This design was run with a modified .lib file in place of the original IHP SG13G2 PDK's. Gate delays, capacitances and power were changed (see the excerpt below), so these are not the results of the original IHP SG13G2. The PDK's .lef, .gds and wire RC files are unchanged.

## config.mk

```make
export PLATFORM = ihp-sg13g2
export DESIGN_NAME = load_store_unit
export DESIGN_NICKNAME = d
export VERILOG_FILES = /design/src/rtl/load_store_unit.sv
export SDC_FILE = /design/constraint.sdc
export NUM_CORES = 1
export LEC_CHECK = 0
export ABC_AREA = 1
export BUFFER_PORTS_ARGS = -buffer_cell sg13g2_buf_4
export CAP_MARGIN = 25
export CORE_ASPECT_RATIO = 1.1
export CORE_MARGIN = 20
export CORE_UTILIZATION = 35
export DETAILED_ROUTE_END_ITERATION = 16
export HOLD_SLACK_MARGIN = 0.12
export LIB_FILES = /design/modified/sg13g2_stdcell_typ_1p20V_25C.lib
export PLACE_DENSITY = 0.59
export SETUP_SLACK_MARGIN = 0.02
export SLEW_MARGIN = 20
export SYNTH_ARGS = -nofsm -noshare
export SYNTH_HDL_FRONTEND = slang
export SYNTH_SLANG_ARGS = --single-unit
```

## constraint.sdc

```tcl
create_clock -name clk -period 1.45 [get_ports clk]
set_input_delay 0.2175 -clock clk [delete_from_list [all_inputs] [get_ports clk]]
set_output_delay 0.2175 -clock clk [all_outputs]
set_load 0.01 [all_outputs]
```

## src/rtl/load_store_unit.sv

```systemverilog
// rtl/load_store_unit.sv - single-request load/store sequencer for a word-organised data memory
module load_store_unit #(
  parameter int MEM_WORDS = 512
) (
  input  logic        clk,
  input  logic        reset,
  input  logic        req_valid,
  output logic        req_ready,
  input  logic        req_store,
  input  logic [2:0]  req_funct3,
  input  logic [31:0] req_addr,
  input  logic [31:0] req_wdata,
  output logic        resp_valid,
  output logic        resp_err,
  output logic [31:0] resp_rdata,
  output logic [31:0] mem_addr,
  output logic [31:0] mem_wdata,
  output logic [3:0]  mem_mask,
  output logic        mem_wr_en,
  output logic        mem_rd_en,
  output logic        mem_chip_select,
  input  logic [31:0] mem_rdata
);

  typedef enum logic [1:0] {IDLE, ACCESS, RESP} state_t;

  localparam logic [29:0] MEM_LIMIT = 30'(MEM_WORDS);

  state_t      state_q, state_d;
  logic        store_q, store_d;
  logic [2:0]  funct3_q, funct3_d;
  logic [1:0]  off_q, off_d;
  logic        resp_valid_q, resp_valid_d;
  logic        resp_err_q, resp_err_d;
  logic [31:0] resp_rdata_q, resp_rdata_d;
  logic [31:0] mem_addr_q, mem_addr_d;
  logic [31:0] mem_wdata_q, mem_wdata_d;
  logic [3:0]  mem_mask_q, mem_mask_d;
  logic        mem_wr_en_q, mem_wr_en_d;
  logic        mem_rd_en_q, mem_rd_en_d;
  logic        mem_cs_q, mem_cs_d;

  logic        accept;
  logic        bad_f3, misaligned, out_of_range, req_err;
  logic [31:0] shifted, load_fmt;

  assign req_ready = (state_q == IDLE);
  assign accept    = req_valid && req_ready;

  always_comb begin
    if (req_store) bad_f3 = !(req_funct3 inside {3'b000, 3'b001, 3'b010});
    else           bad_f3 = !(req_funct3 inside {3'b000, 3'b001, 3'b010, 3'b100, 3'b101});
    misaligned   = ((req_funct3[1:0] == 2'b01) && req_addr[0]) ||
                   ((req_funct3[1:0] == 2'b10) && (req_addr[1:0] != 2'b00));
    out_of_range = (req_addr[31:2] >= MEM_LIMIT);
    req_err      = bad_f3 || misaligned || out_of_range;
  end

  // Memory word arrives whole; move the addressed lane down before extending.
  always_comb begin
    shifted = mem_rdata >> {off_q, 3'b000};
    case (funct3_q)
      3'b000:  load_fmt = {{24{shifted[7]}}, shifted[7:0]};
      3'b001:  load_fmt = {{16{shifted[15]}}, shifted[15:0]};
      3'b010:  load_fmt = shifted;
      3'b100:  load_fmt = {24'h0, shifted[7:0]};
      3'b101:  load_fmt = {16'h0, shifted[15:0]};
      default: load_fmt = 32'h0;
    endcase
  end

  always_ff @(posedge clk or negedge reset) begin
    if (!reset) begin
      state_q      <= IDLE;
      store_q      <= 1'b0;
      funct3_q     <= 3'b000;
      off_q        <= 2'b00;
      resp_valid_q <= 1'b0;
      resp_err_q   <= 1'b0;
      resp_rdata_q <= 32'h0;
      mem_addr_q   <= 32'h0;
      mem_wdata_q  <= 32'h0;
      mem_mask_q   <= 4'b0000;
      mem_wr_en_q  <= 1'b1;
      mem_rd_en_q  <= 1'b0;
      mem_cs_q     <= 1'b1;
    end else begin
      state_q      <= state_d;
      store_q      <= store_d;
      funct3_q     <= funct3_d;
      off_q        <= off_d;
      resp_valid_q <= resp_valid_d;
      resp_err_q   <= resp_err_d;
      resp_rdata_q <= resp_rdata_d;
      mem_addr_q   <= mem_addr_d;
      mem_wdata_q  <= mem_wdata_d;
      mem_mask_q   <= mem_mask_d;
      mem_wr_en_q  <= mem_wr_en_d;
      mem_rd_en_q  <= mem_rd_en_d;
      mem_cs_q     <= mem_cs_d;
    end
  end

  always_comb begin
    state_d = state_q;
    case (state_q)
      IDLE:    if (accept) state_d = req_err ? RESP : ACCESS;
      ACCESS:  state_d = RESP;
      RESP:    state_d = IDLE;
      default: state_d = IDLE;
    endcase
  end

  // Memory controls default to idle every cycle; only the accept edge opens an access.
  always_comb begin
    store_d      = store_q;
    funct3_d     = funct3_q;
    off_d        = off_q;
    resp_valid_d = 1'b0;
    resp_err_d   = resp_err_q;
    resp_rdata_d = resp_rdata_q;
    mem_addr_d   = mem_addr_q;
    mem_wdata_d  = mem_wdata_q;
    mem_mask_d   = 4'b0000;
    mem_wr_en_d  = 1'b1;
    mem_rd_en_d  = 1'b0;
    mem_cs_d     = 1'b1;
    case (state_q)
      IDLE: begin
        if (accept) begin
          store_d  = req_store;
          funct3_d = req_funct3;
          off_d    = req_addr[1:0];
          if (req_err) begin
            resp_valid_d = 1'b1;
            resp_err_d   = 1'b1;
            resp_rdata_d = 32'h0;
          end else begin
            mem_addr_d = {req_addr[31:2], 2'b00};
            mem_cs_d   = 1'b0;
            if (req_store) begin
              mem_wr_en_d = 1'b0;
              case (req_funct3[1:0])
                2'b00: begin
                  mem_wdata_d = {4{req_wdata[7:0]}};
                  mem_mask_d  = 4'b0001 << req_addr[1:0];
                end
                2'b01: begin
                  mem_wdata_d = {2{req_wdata[15:0]}};
                  mem_mask_d  = req_addr[1] ? 4'b1100 : 4'b0011;
                end
                default: begin
                  mem_wdata_d = req_wdata;
                  mem_mask_d  = 4'b1111;
                end
              endcase
            end else begin
              mem_rd_en_d = 1'b1;
            end
          end
        end
      end
      ACCESS: begin
        resp_valid_d = 1'b1;
        resp_err_d   = 1'b0;
        resp_rdata_d = store_q ? 32'h0 : load_fmt;
      end
      default: ;
    endcase
  end

  assign resp_valid      = resp_valid_q;
  assign resp_err        = resp_err_q;
  assign resp_rdata      = resp_rdata_q;
  assign mem_addr        = mem_addr_q;
  assign mem_wdata       = mem_wdata_q;
  assign mem_mask        = mem_mask_q;
  assign mem_wr_en       = mem_wr_en_q;
  assign mem_rd_en       = mem_rd_en_q;
  assign mem_chip_select = mem_cs_q;

endmodule

```

## ihp-sg13g2_excerpts/config.mk

```make
# From ihp-sg13g2/config.mk (excerpt)
# A value set with ?= is a default, which the design's own settings replace.
export DONT_USE_CELLS += \
sg13g2_lgcp_1 \
sg13g2_sighold \
sg13g2_slgcp_1 \
sg13g2_dfrbp_2
export MIN_ROUTING_LAYER    ?= Metal2
export MAX_ROUTING_LAYER    ?= Metal5
```

## ihp-sg13g2_excerpts/tech.lef

```lef
# From ihp-sg13g2/lef/sg13g2_tech.lef (excerpt)
LAYER Metal1
  TYPE ROUTING ;
  DIRECTION HORIZONTAL ;
  PITCH 0.42 ;
  WIDTH 0.16 ;
END Metal1
LAYER Metal2
  TYPE ROUTING ;
  DIRECTION VERTICAL ;
  PITCH 0.48 ;
  WIDTH 0.20 ;
END Metal2
LAYER Metal3
  TYPE ROUTING ;
  DIRECTION HORIZONTAL ;
  PITCH 0.42 ;
  WIDTH 0.20 ;
END Metal3
LAYER Metal4
  TYPE ROUTING ;
  DIRECTION VERTICAL ;
  PITCH 0.48 ;
  WIDTH 0.20 ;
END Metal4
LAYER Metal5
  TYPE ROUTING ;
  DIRECTION HORIZONTAL ;
  PITCH 0.42 ;
  WIDTH 0.20 ;
END Metal5
# From ihp-sg13g2/lef/sg13g2_stdcell.lef (excerpt)
SITE CoreSite
  CLASS CORE ;
  SIZE 0.48 BY 3.78 ;
END CoreSite
```

## ihp-sg13g2_excerpts/setRC.tcl

```tcl
# From ihp-sg13g2/setRC.tcl (excerpt)
# Resistance in kohm and capacitance in pF, per um of wire. Final timing uses extracted values instead.
set_layer_rc -layer Metal2 -resistance 2.53519E-03 -capacitance 1.69121E-04
set_layer_rc -layer Metal3 -resistance 1.54329E-03 -capacitance 1.82832E-04
set_layer_rc -layer Metal4 -resistance 6.31424E-04 -capacitance 1.66454E-04
set_layer_rc -layer Metal5 -resistance 6.84051E-04 -capacitance 8.57431E-05
set_wire_rc -signal -resistance 2.07259E-03 -capacitance 1.73072E-04
set_wire_rc -clock -resistance 2.48603E-03 -capacitance 1.44812E-04
```

## ihp-sg13g2_excerpts/modified/cells.lib

```liberty
/* modified .lib: these are not the original PDK's values */
/* An excerpt, not the whole library; the values are the modified ones that the flow read. It holds,
   for a selection of cell families, the type with the most total area after synthesis of the first
   run. Some cells of the worst setup path after synthesis of the first run are included. Some of
   that path's arcs have their delay table, with only the index points near the path's slews and
   loads. The other tables are samples, cut to their first index points. Everything else is left
   out. */
/* /design/modified/sg13g2_stdcell_typ_1p20V_25C.lib (modified) */
library (sg13g2_stdcell_typ_1p20V_25C) {
  delay_model : table_lookup;
  capacitive_load_unit (1,pf);
  leakage_power_unit : "1pW";
  time_unit : "1ns";
  voltage_unit : "1V";
  nom_voltage : 1.2;
  power_lut_template (POWER_7x7ds1) {
    variable_1 : input_transition_time;
    variable_2 : total_output_net_capacitance;
  }
  lu_table_template (TIMING_DELAY_7x7ds1) {
    variable_1 : input_net_transition;
    variable_2 : total_output_net_capacitance;
  }
  power_lut_template (passive_POWER_7x1ds1) {
    variable_1 : input_transition_time;
  }
  cell (sg13g2_a21oi_1) {
    area : 9.072;
    cell_leakage_power : 73.2653;
    pin (Y) {
      direction : "output";
      function : "!((A1*A2)+B1)";
      max_capacitance : 0.3;
      timing () {
        related_pin : "A1";
        timing_sense : negative_unate;
        timing_type : combinational;
        cell_rise (TIMING_DELAY_7x7ds1) {
          index_1 ("0.0186, 0.0966, 0.174");
          index_2 ("0.001, 0.0234");
          values ( \
            "0.0562922, 0.214444", \
            "0.0871774, 0.253394", \
            "0.104084, 0.286142" \
          );
        }
      }
    }
    pin (A1) {
      direction : "input";
      capacitance : 0.0037674;
      rise_capacitance : 0.0037324;
      fall_capacitance : 0.0038024;
    }
    pin (A2) {
      direction : "input";
      capacitance : 0.00381186;
      rise_capacitance : 0.00386977;
      fall_capacitance : 0.00375395;
    }
    pin (B1) {
      direction : "input";
      capacitance : 0.00359786;
      rise_capacitance : 0.003686;
      fall_capacitance : 0.00350974;
    }
  }
  cell (sg13g2_buf_4) {
    area : 14.5152;
    pin (X) {
      direction : "output";
      function : "A";
      max_capacitance : 1.2;
      timing () {
        related_pin : "A";
        timing_sense : positive_unate;
        timing_type : combinational;
        cell_fall (TIMING_DELAY_7x7ds1) {
          index_1 ("0.0186, 0.0966, 0.174");
          index_2 ("0.001, 0.0936, 0.156");
          values ( \
            "0.121767, 0.24696, 0.316015", \
            "0.194698, 0.321857, 0.391219", \
            "0.242824, 0.374051, 0.44335" \
          );
        }
      }
    }
    pin (A) {
      direction : "input";
      capacitance : 0.00429449;
      rise_capacitance : 0.00447667;
      fall_capacitance : 0.00411233;
    }
  }
  cell (sg13g2_buf_8) {
    area : 23.5872;
    cell_leakage_power : 568.006;
    pin (X) {
      direction : "output";
      function : "A";
      max_capacitance : 2.4;
    }
    pin (A) {
      direction : "input";
      capacitance : 0.0099363;
      rise_capacitance : 0.0101023;
      fall_capacitance : 0.00977036;
    }
  }
  cell (sg13g2_dfrbpq_1) {
    area : 48.9888;
    cell_leakage_power : 347.151;
    pin (Q) {
      direction : "output";
      function : "IQ";
      max_capacitance : 0.3;
      timing () {
        related_pin : "CLK";
        timing_sense : non_unate;
        timing_type : rising_edge;
        cell_fall (TIMING_DELAY_7x7ds1) {
          index_1 ("0.0186, 0.0966");
          index_2 ("0.001, 0.0234");
          values ( \
            "0.200571, 0.271853", \
            "0.249462, 0.320909" \
          );
        }
      }
    }
    pin (CLK) {
      direction : "input";
      capacitance : 0.00293586;
      rise_capacitance : 0.00314751;
      fall_capacitance : 0.00268893;
      internal_power () {
        rise_power (passive_POWER_7x1ds1) {
          index_1 ("0.0186, 0.0966");
          values ( \
            "0.0113782, 0.0109803" \
          );
        }
      }
    }
    pin (D) {
      direction : "input";
      capacitance : 0.0015048;
      rise_capacitance : 0.0014941;
      fall_capacitance : 0.0015155;
    }
    pin (RESET_B) {
      direction : "input";
      capacitance : 0.00539186;
      rise_capacitance : 0.00540239;
      fall_capacitance : 0.00538308;
    }
    ff (IQ,IQN) {
      clear : "RESET_B'";
      clocked_on : "CLK";
      next_state : "D";
    }
  }
  cell (sg13g2_inv_1) {
    area : 5.4432;
    cell_leakage_power : 59.223;
    pin (Y) {
      direction : "output";
      function : "!(A)";
      max_capacitance : 0.3;
      timing () {
        related_pin : "A";
        timing_sense : negative_unate;
        timing_type : combinational;
        cell_rise (TIMING_DELAY_7x7ds1) {
          index_1 ("0.0186, 0.0966");
          index_2 ("0.001, 0.0234");
          values ( \
            "0.0257059, 0.106121", \
            "0.0497917, 0.159224" \
          );
        }
      }
      internal_power () {
        related_pin : "A";
        rise_power (POWER_7x7ds1) {
          index_1 ("0.0186, 0.0966");
          index_2 ("0.001, 0.0234");
          values ( \
            "0.00138172, 0.0017768", \
            "0.00138131, 0.00155687" \
          );
        }
      }
    }
    pin (A) {
      direction : "input";
      capacitance : 0.00301082;
      rise_capacitance : 0.00306516;
      fall_capacitance : 0.0029565;
    }
  }
  cell (sg13g2_mux2_1) {
    area : 18.144;
    cell_leakage_power : 209.388;
    pin (X) {
      direction : "output";
      function : "(!S*A0)+(S*A1)";
      max_capacitance : 0.3;
      timing () {
        related_pin : "A0";
        timing_sense : positive_unate;
        timing_type : combinational;
        cell_rise (TIMING_DELAY_7x7ds1) {
          index_1 ("0.0186, 0.0966");
          index_2 ("0.001, 0.0234, 0.039");
          values ( \
            "0.154747, 0.293073, 0.38002", \
            "0.224309, 0.363286, 0.450423" \
          );
        }
      }
    }
    pin (A0) {
      direction : "input";
      capacitance : 0.00305861;
      rise_capacitance : 0.00310531;
      fall_capacitance : 0.00301189;
    }
    pin (A1) {
      direction : "input";
      capacitance : 0.00317307;
      rise_capacitance : 0.00321959;
      fall_capacitance : 0.00312655;
    }
    pin (S) {
      direction : "input";
      capacitance : 0.00555534;
      rise_capacitance : 0.00560625;
      fall_capacitance : 0.00550443;
    }
  }
  cell (sg13g2_nand2_1) {
    area : 7.2576;
    cell_leakage_power : 60.1217;
    pin (Y) {
      direction : "output";
      function : "!(A*B)";
      max_capacitance : 0.3;
    }
    pin (A) {
      direction : "input";
      capacitance : 0.00320338;
      rise_capacitance : 0.00324968;
      fall_capacitance : 0.00315708;
    }
    pin (B) {
      direction : "input";
      capacitance : 0.00330571;
      rise_capacitance : 0.00343659;
      fall_capacitance : 0.00317482;
    }
  }
  cell (sg13g2_nand2_2) {
    area : 10.8864;
    pin (Y) {
      direction : "output";
      function : "!(A*B)";
      max_capacitance : 0.6;
      timing () {
        related_pin : "A";
        timing_sense : negative_unate;
        timing_type : combinational;
        cell_fall (TIMING_DELAY_7x7ds1) {
          index_1 ("0.0186, 0.0966, 0.174, 0.3294");
          index_2 ("0.001, 0.0468, 0.078");
          values ( \
            "0.0388626, 0.179882, 0.272979", \
            "0.0681299, 0.237839, 0.332067", \
            "0.0846432, 0.28818, 0.388189", \
            "0.10687, 0.367384, 0.484295" \
          );
        }
      }
    }
    pin (A) {
      direction : "input";
      capacitance : 0.0062067;
      rise_capacitance : 0.00630948;
      fall_capacitance : 0.00610392;
    }
    pin (B) {
      direction : "input";
      capacitance : 0.00634157;
      rise_capacitance : 0.00660706;
      fall_capacitance : 0.00607608;
    }
  }
  cell (sg13g2_nor2_1) {
    area : 7.2576;
    cell_leakage_power : 89.5574;
    pin (Y) {
      direction : "output";
      function : "!(A+B)";
      max_capacitance : 0.3;
      internal_power () {
        related_pin : "B";
        rise_power (POWER_7x7ds1) {
          index_1 ("0.0186, 0.0966, 0.174");
          index_2 ("0.001, 0.0234");
          values ( \
            "0.00197527, 0.00234472", \
            "0.0019015, 0.00212074", \
            "0.00203776, 0.00210118" \
          );
        }
      }
    }
    pin (A) {
      direction : "input";
      capacitance : 0.00291905;
      rise_capacitance : 0.00289169;
      fall_capacitance : 0.00294641;
    }
    pin (B) {
      direction : "input";
      capacitance : 0.0028023;
      rise_capacitance : 0.00287306;
      fall_capacitance : 0.00273153;
    }
  }
  cell (sg13g2_nor2_2) {
    area : 10.8864;
    pin (Y) {
      direction : "output";
      function : "!(A+B)";
      max_capacitance : 0.3;
      timing () {
        related_pin : "B";
        timing_sense : negative_unate;
        timing_type : combinational;
        cell_rise (TIMING_DELAY_7x7ds1) {
          index_1 ("0.0186, 0.0966");
          index_2 ("0.001, 0.0234");
          values ( \
            "0.0332352, 0.106269", \
            "0.0551958, 0.142569" \
          );
        }
      }
    }
    pin (A) {
      direction : "input";
      capacitance : 0.00557119;
      rise_capacitance : 0.0055273;
      fall_capacitance : 0.00561508;
    }
    pin (B) {
      direction : "input";
      capacitance : 0.00538015;
      rise_capacitance : 0.00552108;
      fall_capacitance : 0.00523921;
    }
  }
  cell (sg13g2_o21ai_1) {
    area : 9.072;
    cell_leakage_power : 102.578;
    pin (Y) {
      direction : "output";
      function : "!((A1+A2)*B1)";
      max_capacitance : 0.3;
      timing () {
        related_pin : "A1";
        timing_sense : negative_unate;
        timing_type : combinational;
        cell_rise (TIMING_DELAY_7x7ds1) {
          index_1 ("0.0186, 0.0966");
          index_2 ("0.001, 0.0234");
          values ( \
            "0.0755309, 0.252699", \
            "0.107744, 0.289316" \
          );
        }
      }
    }
    pin (A1) {
      direction : "input";
      capacitance : 0.00424815;
      rise_capacitance : 0.00436487;
      fall_capacitance : 0.00413144;
    }
    pin (A2) {
      direction : "input";
      capacitance : 0.00420916;
      rise_capacitance : 0.0044447;
      fall_capacitance : 0.00397361;
    }
    pin (B1) {
      direction : "input";
      capacitance : 0.00404413;
      rise_capacitance : 0.00415752;
      fall_capacitance : 0.00393075;
    }
  }
  cell (sg13g2_tielo) {
    area : 7.2576;
    cell_leakage_power : 41.0721;
    pin (L_LO) {
      direction : "output";
      function : "0";
    }
  }
}
```

(results with the modified .lib)
# Word level (Yosys, flattened, before mapping)
# Cells that the tools add are included.
totals:
  ff_bits: 111
  out_inout_bits: 106
classes:
  order_cmp: 1
  eq_ne: 13
  shifts: 2
  muxes: 31
  bitwise_logic: 1
  n_reduce_logical: 20
ops:
  columns: ["operator", "count"]
  rows:
  - ["$pmux 32 s5", 1]
  - ["$pmux 32 s2", 2]
  - ["$mux 32", 3]
  - ["$shr 32x5->32", 1]
  - ["$ge 30x10->1 const B", 1]
  - ["$mux 4", 5]
  - ["$mux 1", 14]
  - ["$eq 3x3->1 const B", 4]
  - ["$pmux 4 s2", 1]
  - ["$eq 3x1->1 const B", 2]
  - ["$eq 3x2->1 const B", 2]
  - ["$logic_not 3->1", 2]
  - ["$reduce_and 3->1", 2]
  - ["$reduce_bool 5->1", 1]
  - ["$eq 2x1->1 const B", 2]
  - ["$logic_not 2->1", 2]
  - ["$mux 2", 2]
  - ["$ne 2x1->1 const B", 2]
  - ["$pmux 1 s2", 2]
  - ["$pmux 2 s2", 1]
  - ["$reduce_and 4->1", 1]
  - ["$reduce_bool 2->1", 2]
  - ["$shl 1x2->4 const A", 1]
  - ["$logic_and 1x1->1", 3]
  - ["6 further kinds", 9]

# Logic depth before layout (Yosys ltp)
# Gate-level depths: netlist of the first run.
depth:
  depth_word: 9
  ltp_mapped: 13

# Worst setup path after synthesis of the first run
# Ideal clock, no wire load.
synth_path:
  path_type: "register to register"
  startpoint: "reg state_q[1]"
  endpoint: "reg mem_addr_q[10], in the netlist mem_addr[10]"
  arrival_time_ps: 1446
  setup_slack_ps: -153
  stages_incl_launch_ff: 13
  n_path_buf: 3
  synth_period_minus_slack_ps: 1603
  path_cell_list: "dfrbpq_1 nor2_2 nand2_2 nor2_2 nand2_2 nor2_2 nand2_2 buf_4 nor2_2 buf_8 buf_16 nor2_1 nor2_1"
synth_via:
  elab_chain_len: 3
synth_lines:
  columns: ["element", "line_no", "rtl"]
  rows:
  - ["start: declaration", "29", "state_t state_q, state_d;"]
  - ["start signal: assignment", "88", "state_q <= state_d;"]
  - ["$logic_not 2->1 *", "47", "assign req_ready = (state_q == IDLE);"]
  - ["via req_ready", "8", "output logic req_ready,"]
  - ["$logic_and 1x1->1", "48", "assign accept = req_valid && req_ready;"]
  - ["$reduce_and 3->1 (no line) *", null, null]
  - ["end signal: assignment", "95", "mem_addr_q <= mem_addr_d;"]
  - ["end: declaration", "36", "logic [31:0] mem_addr_q, mem_addr_d;"]
# The timed path passes the listed nets; every way through them passes the cells marked *.
# A chain may end at the register's enable or synchronous reset.

# Worst setup path after layout of the first run
layout_path:
  startpoint: "reg state_q[0]"
  endpoint: "reg mem_wdata_q[21], in the netlist mem_wdata[21]"
layout_via:
  elab_chain_len: 3
layout_lines:
  columns: ["element", "line_no", "rtl"]
  rows:
  - ["$logic_not 2->1 *", "47, 128", null]
  - ["$logic_and 1x1->1", "48", null]
  - ["$reduce_and 4->1 (no line) *", null, null]
  - ["end signal: assignment", "96", "mem_wdata_q <= mem_wdata_d;"]
  - ["end: declaration", "37", "logic [31:0] mem_wdata_q, mem_wdata_d;"]
# Mark *: on every way between the ends. The rest lies on a longest branch, timed or not.

# Use of the excerpt's cells after synthesis of the first run
synth_cells_by_type:
  columns: ["cell_type", "count", "total_area_um2"]
  rows:
  - ["dfrbpq_1", 111, 5437.8]
  - ["nor2_1", 203, 1473.3]
  - ["inv_1", 88, 479.0]
  - ["a21oi_1", 46, 417.3]
  - ["buf_8", 16, 377.4]
  - ["nand2_1", 41, 297.6]
  - ["mux2_1", 7, 127.0]
  - ["o21ai_1", 14, 127.0]
  - ["nor2_2", 9, 98.0]
  - ["buf_4", 4, 58.1]
  - ["nand2_2", 5, 54.4]
  - ["tielo", 1, 7.3]
  - ["other types (15)", 176, 1743.6]
  - ["total", 721, 10697.7]

# Worst setup path after synthesis of the first run, arc by arc
# Ideal clock, no wire load.
synth_path_start:
  path_type: "register to register"
  launch_clk_at_ns: 0.0000
synth_arcs:
  columns: ["cell_type", "arc", "edges", "input_transition_ns", "output_load_pF", "cell_delay_ns"]
  rows:
  - ["dfrbpq_1", "CLK to Q", "rise to fall", 0.0000, 0.0144, 0.2316]
  - ["nor2_2", "A to Y", "fall to rise", 0.0689, 0.0196, 0.1217]
  - ["nand2_2", "A to Y", "rise to fall", 0.1087, 0.0104, 0.1067]
  - ["nor2_2", "B to Y", "fall to rise", 0.0812, 0.0063, 0.0709]
  - ["nand2_2", "A to Y", "rise to fall", 0.0589, 0.0052, 0.0684]
  - ["nor2_2", "B to Y", "fall to rise", 0.0500, 0.0063, 0.0607]
  - ["nand2_2", "A to Y", "rise to fall", 0.0529, 0.0041, 0.0622]
  - ["buf_4", "A to X", "fall to fall", 0.0535, 0.0221, 0.1831]
  - ["nor2_2", "B to Y", "fall to rise", 0.0640, 0.0101, 0.0791]
  - ["buf_8", "A to X", "rise to rise", 0.0711, 0.0492, 0.1958]
  - ["buf_16", "A to X", "rise to rise", 0.0775, 0.0287, 0.1754]
  - ["nor2_1", "B to Y", "rise to fall", 0.0466, 0.0030, 0.0373]
  - ["nor2_1", "A to Y", "fall to rise", 0.0349, 0.0015, 0.0533]
synth_path_end:
  arrival_time_ns: 1.4461
  required_ns: 1.2926
  setup_slack_ns: -0.1535

(results with the modified .lib)
==> reports/results.ini, run 1 <==
[global_routing]
largest_net_degree_at_the_start_of_global_routing=17
wire_length_of_the_first_global_routing_pass_mm=45.4
track_usage_pct=8.74
grt_remaining_overflow=0
grt_antenna_before_repair=0
first_global_vias=6220

[worst_setup_path]
crit_type=reg -> reg
cp_data_arrival_time_ns=2.38
timing.critical_path.cells=nor2_2, nand2_2, nor2_2, nand2_2, nor2_2, nand2_2, buf_4, buf_8, nor4_1, nor2_1
timing.critical_path.slowest_stage_cell=sg13g2_buf_4
worst-endpoint-required_ns=2.00
worstSetupStartpointType=flop
endpoint_kind=flop
timing.critical_path.fanout_max=8
cpLargestDelayFamily=simple AND/OR/NAND/NOR gates
cp.buffers_inverters=2
max_stage_delay_ns=0.30

[sta]
final.setup.worst_slack_ns=-0.374
clock-skew-final_ns=0.0102
slew_headroom_pct=77.4
hold_viol=0
timing_max_transition_violations_final=0
fanout_violations=1
worst_slew_pin_slew_ns=0.567
rsz0062_at_grt=yes
achievable-frequency_mhz=548
report.final.setup_viol=105
timing.final.crit_period_ns=1.82
layout_worst_path_cycle_share_pct=126

[place]
gp_congestion=0.589
buffer_ports.inserted=206
dpl.hpwl_mm=22.9
dpl_worst_slack_ns=-0.620

[finish]
areaGrowthSynthToFinish_pct=79.2
n_antenna_cell=0
final_layout_size_suffix_gt1_share_pct=43.6
fillers=1450
finish.utilization_pct=65.0
final_nets=1289

[clock_network]
cts.sink_count=111
htree_levels=4
cts_made_buffers=17
clkSlewWorstSetupHoldPaths_ns=0.08
max-clock-path-buffers=2
tritoncts_clock_tree=done
cts.root.buffer_cell=sg13g2_buf_8
insertion_delay_ns=0.70

[synthesis]
synth_top_cells_by_area=sg13g2_dfrbpq_1 51%, sg13g2_nor2_1 14%, sg13g2_inv_1 4.5%
post-synth-top-count-cell=sg13g2_nor2_1
synth_area_leader_cell=sg13g2_dfrbpq_1
synth.distinct_cells=27
synthFlopType=sg13g2_dfrbpq_1
postSynthCellCount=721
post-synth-top-area-fraction_pct=50.8
number_of_storage_elements_in_the_synthesis_netlist=111
synthTopCellsByCount=203 x sg13g2_nor2_1, 111 x sg13g2_dfrbpq_1, 88 x sg13g2_inv_1
synth.yosys.seq_area_share_pct=50.8
mapped_cell_area_um2=10700
yosysWarningCount=1
syn_avg_cell_area_um2=14.8

[floorplan]
dieWidth_um=207
die_footprint_um2=46200
placeableCoreArea_um2=29500
num_tap_cells=0
die_height_um=223
boundaryPins=209
rows=47
initial_core_util_pct=36.3

[drt]
drt_first_pass_iters=4
drtAntennaViolNets=0
routedWlPerCell_um=25.9
dr.first_iter.drc_count=246
detail_route.vias_per_cell=5.11
drcViolationCount=0
via_count=6125
detail_route.wirelength_mm=31.0

[pwr]
vdd_drop_max_mv=9.78
static-leakage-power_nw=656
pwr_density_cell_nw_per_um2=533

[run_status]
failing_checks=fanout limit, setup timing
status=finished, violations left

[hold_path]
min-delay-path-class=in -> reg

[run]
max_cap_violations=0

[final timing paths]
kind                          startpoint            end  slack [ns]  cells after the start
min in group asynchronous          reset   mem_addr[11]        0.21                      2
min                        mem_rdata[18]  resp_rdata[2]        0.15                      6
max                           state_q[0]  mem_wdata[21]       -0.37                     10
max reg2reg                   state_q[0]  mem_wdata[21]       -0.37                     10
max in group asynchronous          reset  mem_wdata[10]        0.84                      3
min reg2reg                 mem_addr[25]   mem_addr[25]        0.39                      1
[worst min-delay path: stages]
cell and delay (ns):
sg13g2_buf_4 0.12, sg13g2_nor2_1 0.07, sg13g2_a21oi_1 0.06, sg13g2_buf_1 0.14, sg13g2_o21ai_1 0.13, sg13g2_o21ai_1 0.06
[registers in the layout, indices dropped and copies added, names as in the netlist, 2 cells and up]
name,flops
resp_rdata,32
off_q,2
state_q,2
mem_addr,30
funct3_q,3
mem_mask,4
mem_wdata,32
[through the flow]
stage	cell area, um2	hold slack (ns)	TNS, ns	power (mW)	instances
after floorplan	11000	0.286	-7.25	5.92	722
after global placement	14800	0.341	-40.80	6.54	1024
after detailed placement	14800	0.345	-42.26	6.55	1024
after CTS	18500	0.127	-22.20	10.1	1144
after global routing	19200	0.148	-41.19	10.6	1199
final	19200	0.152	-29.31	10.2	1199
[cell type report]
type,instances,area [um2],share of cell area [%]
Timing Repair Buffer,490,7650,39.9
Clock buffer,32,860,4.49
Inverter,92,546,2.85
Tie cell,2,14.5,0.0757
Sequential cell,111,5620,29.3
Multi-Input combinational cell,472,4470,23.3
[placed cells by master, fill, tap and decap left out, types with 34 or more instances in the layout]
cell                  count
sg13g2_nand2_1           39
sg13g2_buf_8            135
sg13g2_a21oi_1           41
sg13g2_nor2_1           144
sg13g2_buf_1            144
sg13g2_dfrbpq_2         103
sg13g2_buf_4            116
sg13g2_nor2b_1           42
sg13g2_inv_1             75
sg13g2_nor3_1            34
sg13g2_nor2_2            68
sg13g2_dlygate4sd3_1     79
[cells by family after synthesis]
| group | count (synthesis) | synth area share [%] |
|---|---|---|
| AND/OR/NAND/NOR | 392 | 30.2 |
| buffers and inverters | 137 | 11.0 |
| flip-flops | 111 | 50.8 |
| AO/OA/AOI/OAI | 73 | 6.72 |
| multiplexers | 7 | 1.19 |
| other | 1 | 0.0678 |
[timing repair]
| item | CTS | global route |
|---|---|---|
| endpoints found under the hold margin | 74 | 0 |
| pin swaps | 21 | 7 |
| endpoints found under the setup margin | 195 | 195 |
| setup buffers | 9 | 56 |
| hold buffers | 79 | 0 |
| gates resized for setup | 253 | 59 |
[power breakdown]
part,internal (mW),total [mW],switching (mW)
logic,1.47,2.62,1.15
registers,4.40,4.49,0.0943
clock network,2.14,3.10,0.961
[metal layers]
layer | GRT usage, % | up-vias | wire length [um]
Metal2 | 22.5 | 2718 | 17500
Metal4 | 0.104 | 4 | 483
Metal1 | - | 3322 | -
Metal3 | 13.3 | 81 | 13000
Metal5 | 0 | - | 9
No activity file was read; power rests on OpenSTA's default activity.
==> run 2: changes to the inputs <==
--- a/config.mk
+++ b/config.mk
@@ -9,12 +9,11 @@
 export BUFFER_PORTS_ARGS = -buffer_cell sg13g2_buf_4
 export CAP_MARGIN = 25
 export CORE_ASPECT_RATIO = 1.1
-export CORE_MARGIN = 20
-export CORE_UTILIZATION = 35
+export CORE_UTILIZATION = 56
 export DETAILED_ROUTE_END_ITERATION = 16
 export HOLD_SLACK_MARGIN = 0.12
 export LIB_FILES = /design/modified/sg13g2_stdcell_typ_1p20V_25C.lib
-export PLACE_DENSITY = 0.59
+export PLACE_DENSITY = 0.85
 export SETUP_SLACK_MARGIN = 0.02
 export SLEW_MARGIN = 20
 export SYNTH_ARGS = -nofsm -noshare
==> constraint.sdc (replaced) <==
create_clock -name clk -period 2.1 [get_ports clk]
set_input_delay 0.315 -clock clk [delete_from_list [all_inputs] [get_ports clk]]
set_output_delay 0.315 -clock clk [all_outputs]
set_load 0.01 [all_outputs]
(results with the modified .lib)
==> run 2 against run 1 <==
  * The run ends with fanout limit unresolved
  * Cell area decreased by 18%
  * Global-route usage grew 4.3 points
  * Wire length decreased by 7.3%
  * Clock skew down 0.0054 ns
  * Critical endpoint is now mem_wdata[16]
  * Largest cell class is now sequential cells
  * Largest power group unchanged
  * Highest routed layer is now Metal4
==> reports/results.ini, run 2 (synthesis results as in run 1) <==
[floorplan]
die_height_um=180  ; was 223 um
rows=37  ; was 47
boundaryPins=209  ; unchanged
num_tap_cells=0  ; unchanged
placeableCoreArea_um2=18400  ; was 29500 um2
dieWidth_um=167  ; was 207 um
die_footprint_um2=30000  ; was 46200 um2
initial_core_util_pct=58.2  ; was 36.3%

[drt]
routedWlPerCell_um=27.4  ; was 25.9 um
via_count=6219  ; was 6125
drtAntennaViolNets=0  ; unchanged
detail_route.vias_per_cell=5.92  ; was 5.11
drt_first_pass_iters=5  ; was 4
dr.first_iter.drc_count=489  ; was 246
drcViolationCount=0  ; unchanged
detail_route.wirelength_mm=28.8  ; was 31.0 mm

[global_routing]
first_global_vias=6133  ; was 6220
grt_antenna_before_repair=0  ; unchanged
largest_net_degree_at_the_start_of_global_routing=17  ; unchanged
track_usage_pct=13.1  ; was 8.74%
wire_length_of_the_first_global_routing_pass_mm=44.3  ; was 45.4 mm
grt_remaining_overflow=0  ; unchanged

[run]
max_cap_violations=0  ; unchanged

[sta]
timing.hold.ws_ns=0.140  ; was 0.152 ns
hold_viol=0  ; unchanged
slew_headroom_pct=79.9  ; was 77.4%
worst_slew_pin_slew_ns=0.504  ; was 0.567 ns
rsz0062_at_grt=yes  ; unchanged
fanout_violations=1  ; unchanged
layout_worst_path_cycle_share_pct=95.8
timing.final.crit_period_ns=2.01
clock-skew-final_ns=0.00488  ; was 0.0102 ns
timing_max_transition_violations_final=0  ; unchanged
report.final.setup_viol=0  ; was 105
tns_ns=0  ; was -29.31 ns
achievable-frequency_mhz=497

[hold_path]
min-delay-path-class=in -> reg  ; unchanged

[finish]
areaGrowthSynthToFinish_pct=46.6  ; was 79.2%
commonest_non_fill_non_tap_cells_in_the_layout=207 x sg13g2_buf_4, 203 x sg13g2_nor2_1, 111 x sg13g2_dfrbpq_1, 88 x sg13g2_inv_1, 60 x sg13g2_buf_1  ; was 144 x sg13g2_nor2_1, 144 x sg13g2_buf_1, 135 x sg13g2_buf_8, 116 x sg13g2_buf_4, 103 x sg13g2_dfrbpq_2
finish.cell_count_without_fillers=1051  ; was 1199
n_antenna_cell=0  ; unchanged
final_nets=1155  ; was 1289
layout.cells.most_common=sg13g2_buf_4
final_layout_size_suffix_gt1_share_pct=26.5  ; was 43.6%

[place]
buffer_ports.inserted=206  ; unchanged
gp_congestion=0.602  ; was 0.589
dpl.hpwl_mm=21.0  ; was 22.9 mm
placed_cells_incl_taps=975  ; was 1024

[worst_setup_path]
crit_type=in -> reg  ; was reg -> reg
worstSetupStartpointType=primary input  ; was flop
endpoint_kind=flop  ; unchanged
cp_data_arrival_time_ns=2.54  ; was 2.38 ns
timing.critical_path.fanout_max=8  ; unchanged
worst-endpoint-required_ns=2.63  ; was 2.00 ns

[pwr]
pwr_density_cell_nw_per_um2=401  ; was 533 nW/um2
vdd_drop_max_mv=8.54  ; was 9.78 mV
static-leakage-power_nw=270  ; was 656 nW

[clock_network]
cts.sink_count=111  ; unchanged
htree_levels=4  ; unchanged
insertion_delay_ns=0.68  ; was 0.70 ns
tritoncts_clock_tree=done  ; unchanged
max-clock-path-buffers=2  ; unchanged
cts.root.buffer_cell=sg13g2_buf_8  ; unchanged
cts_made_buffers=17  ; unchanged
clkSlewWorstSetupHoldPaths_ns=0.08  ; about the same

[run_status]
status=finished, violations left  ; unchanged
failing_checks=fanout limit  ; was fanout limit, setup timing

==> run 2: cell count changes in the layout (fill, tap and decap cells not counted), sizes merged <==
cell / previous run / this run
buf: 443 / 317
dlygate4sd3: 79 / 57
==> run 2: per-stage QoR <==
stage                     area (um2)  power, mW  util (%)  worst slack [ns]
final                          15700       6.29      85.3            0.0883
after global routing           15700       6.49      85.3            0.0190
after CTS                      15600       6.27      85.0            0.0474
after detailed placement       13900       4.22      75.8            -0.133
after global placement         13900       4.18      75.8            0.0426
after floorplan                10700       3.91         -             0.428
==> run 2: path summary, 6_finish.rpt <==
check / cells after the start / to / slack (ns) / start
worst max-delay path: 7 / mem_wdata[16] / 0.09 / req_valid
worst min-delay path: 5 / mem_wdata[31] / 0.14 / req_wdata[31]
worst max register to register: 11 / mem_wdata[25] / 0.16 / state_q[1]
worst min register to register: 1 / mem_addr[11] / 0.37 / mem_addr[11]
max in group asynchronous: 4 / mem_wdata[29] / 0.43 / reset
min in group asynchronous: 2 / mem_addr[7] / 0.79 / reset
==> run 2: layer usage <==
metal   up-vias  wire, um  global-route usage (%)
Metal1     3025         -                       -
Metal5        -         0                       0
Metal3      333     11600                    18.0
Metal4        0      1920                   0.693
Metal2     2861     15300                    36.3
==> run 2: critical path: stages <==
cell and delay, ns:
sg13g2_dlygate4sd3_1 0.70, sg13g2_buf_4 0.24, sg13g2_inv_1 0.13, sg13g2_buf_1 0.34
sg13g2_buf_1 0.39, sg13g2_nor4_1 0.33, sg13g2_nor2_1 0.10
==> run 2: final cells by class <==
type	instances	area, um2
sequential	111	5440
inverter	92	508
timing repair buffer	356	4890
fill	589	2710
multi-input combinational	472	4070
clock buffer	18	758
tie	2	14.5
==> run 2: timing repair <==
| action | in CTS | in global routing |
|---|---|---|
| endpoints found under the setup margin | 5 | 24 |
| hold endpoints to repair | 57 | 0 |
| setup buffers | 0 | 1 |
| gates cloned | 0 | 0 |
| gates resized for setup | 1 | 8 |
| hold buffers | 57 | 0 |
==> run 2: report_power, final <==
group	internal (mW)	switching [mW]
clock network	1.39	0.628
registers	3.02	0.0485
logic	0.539	0.668
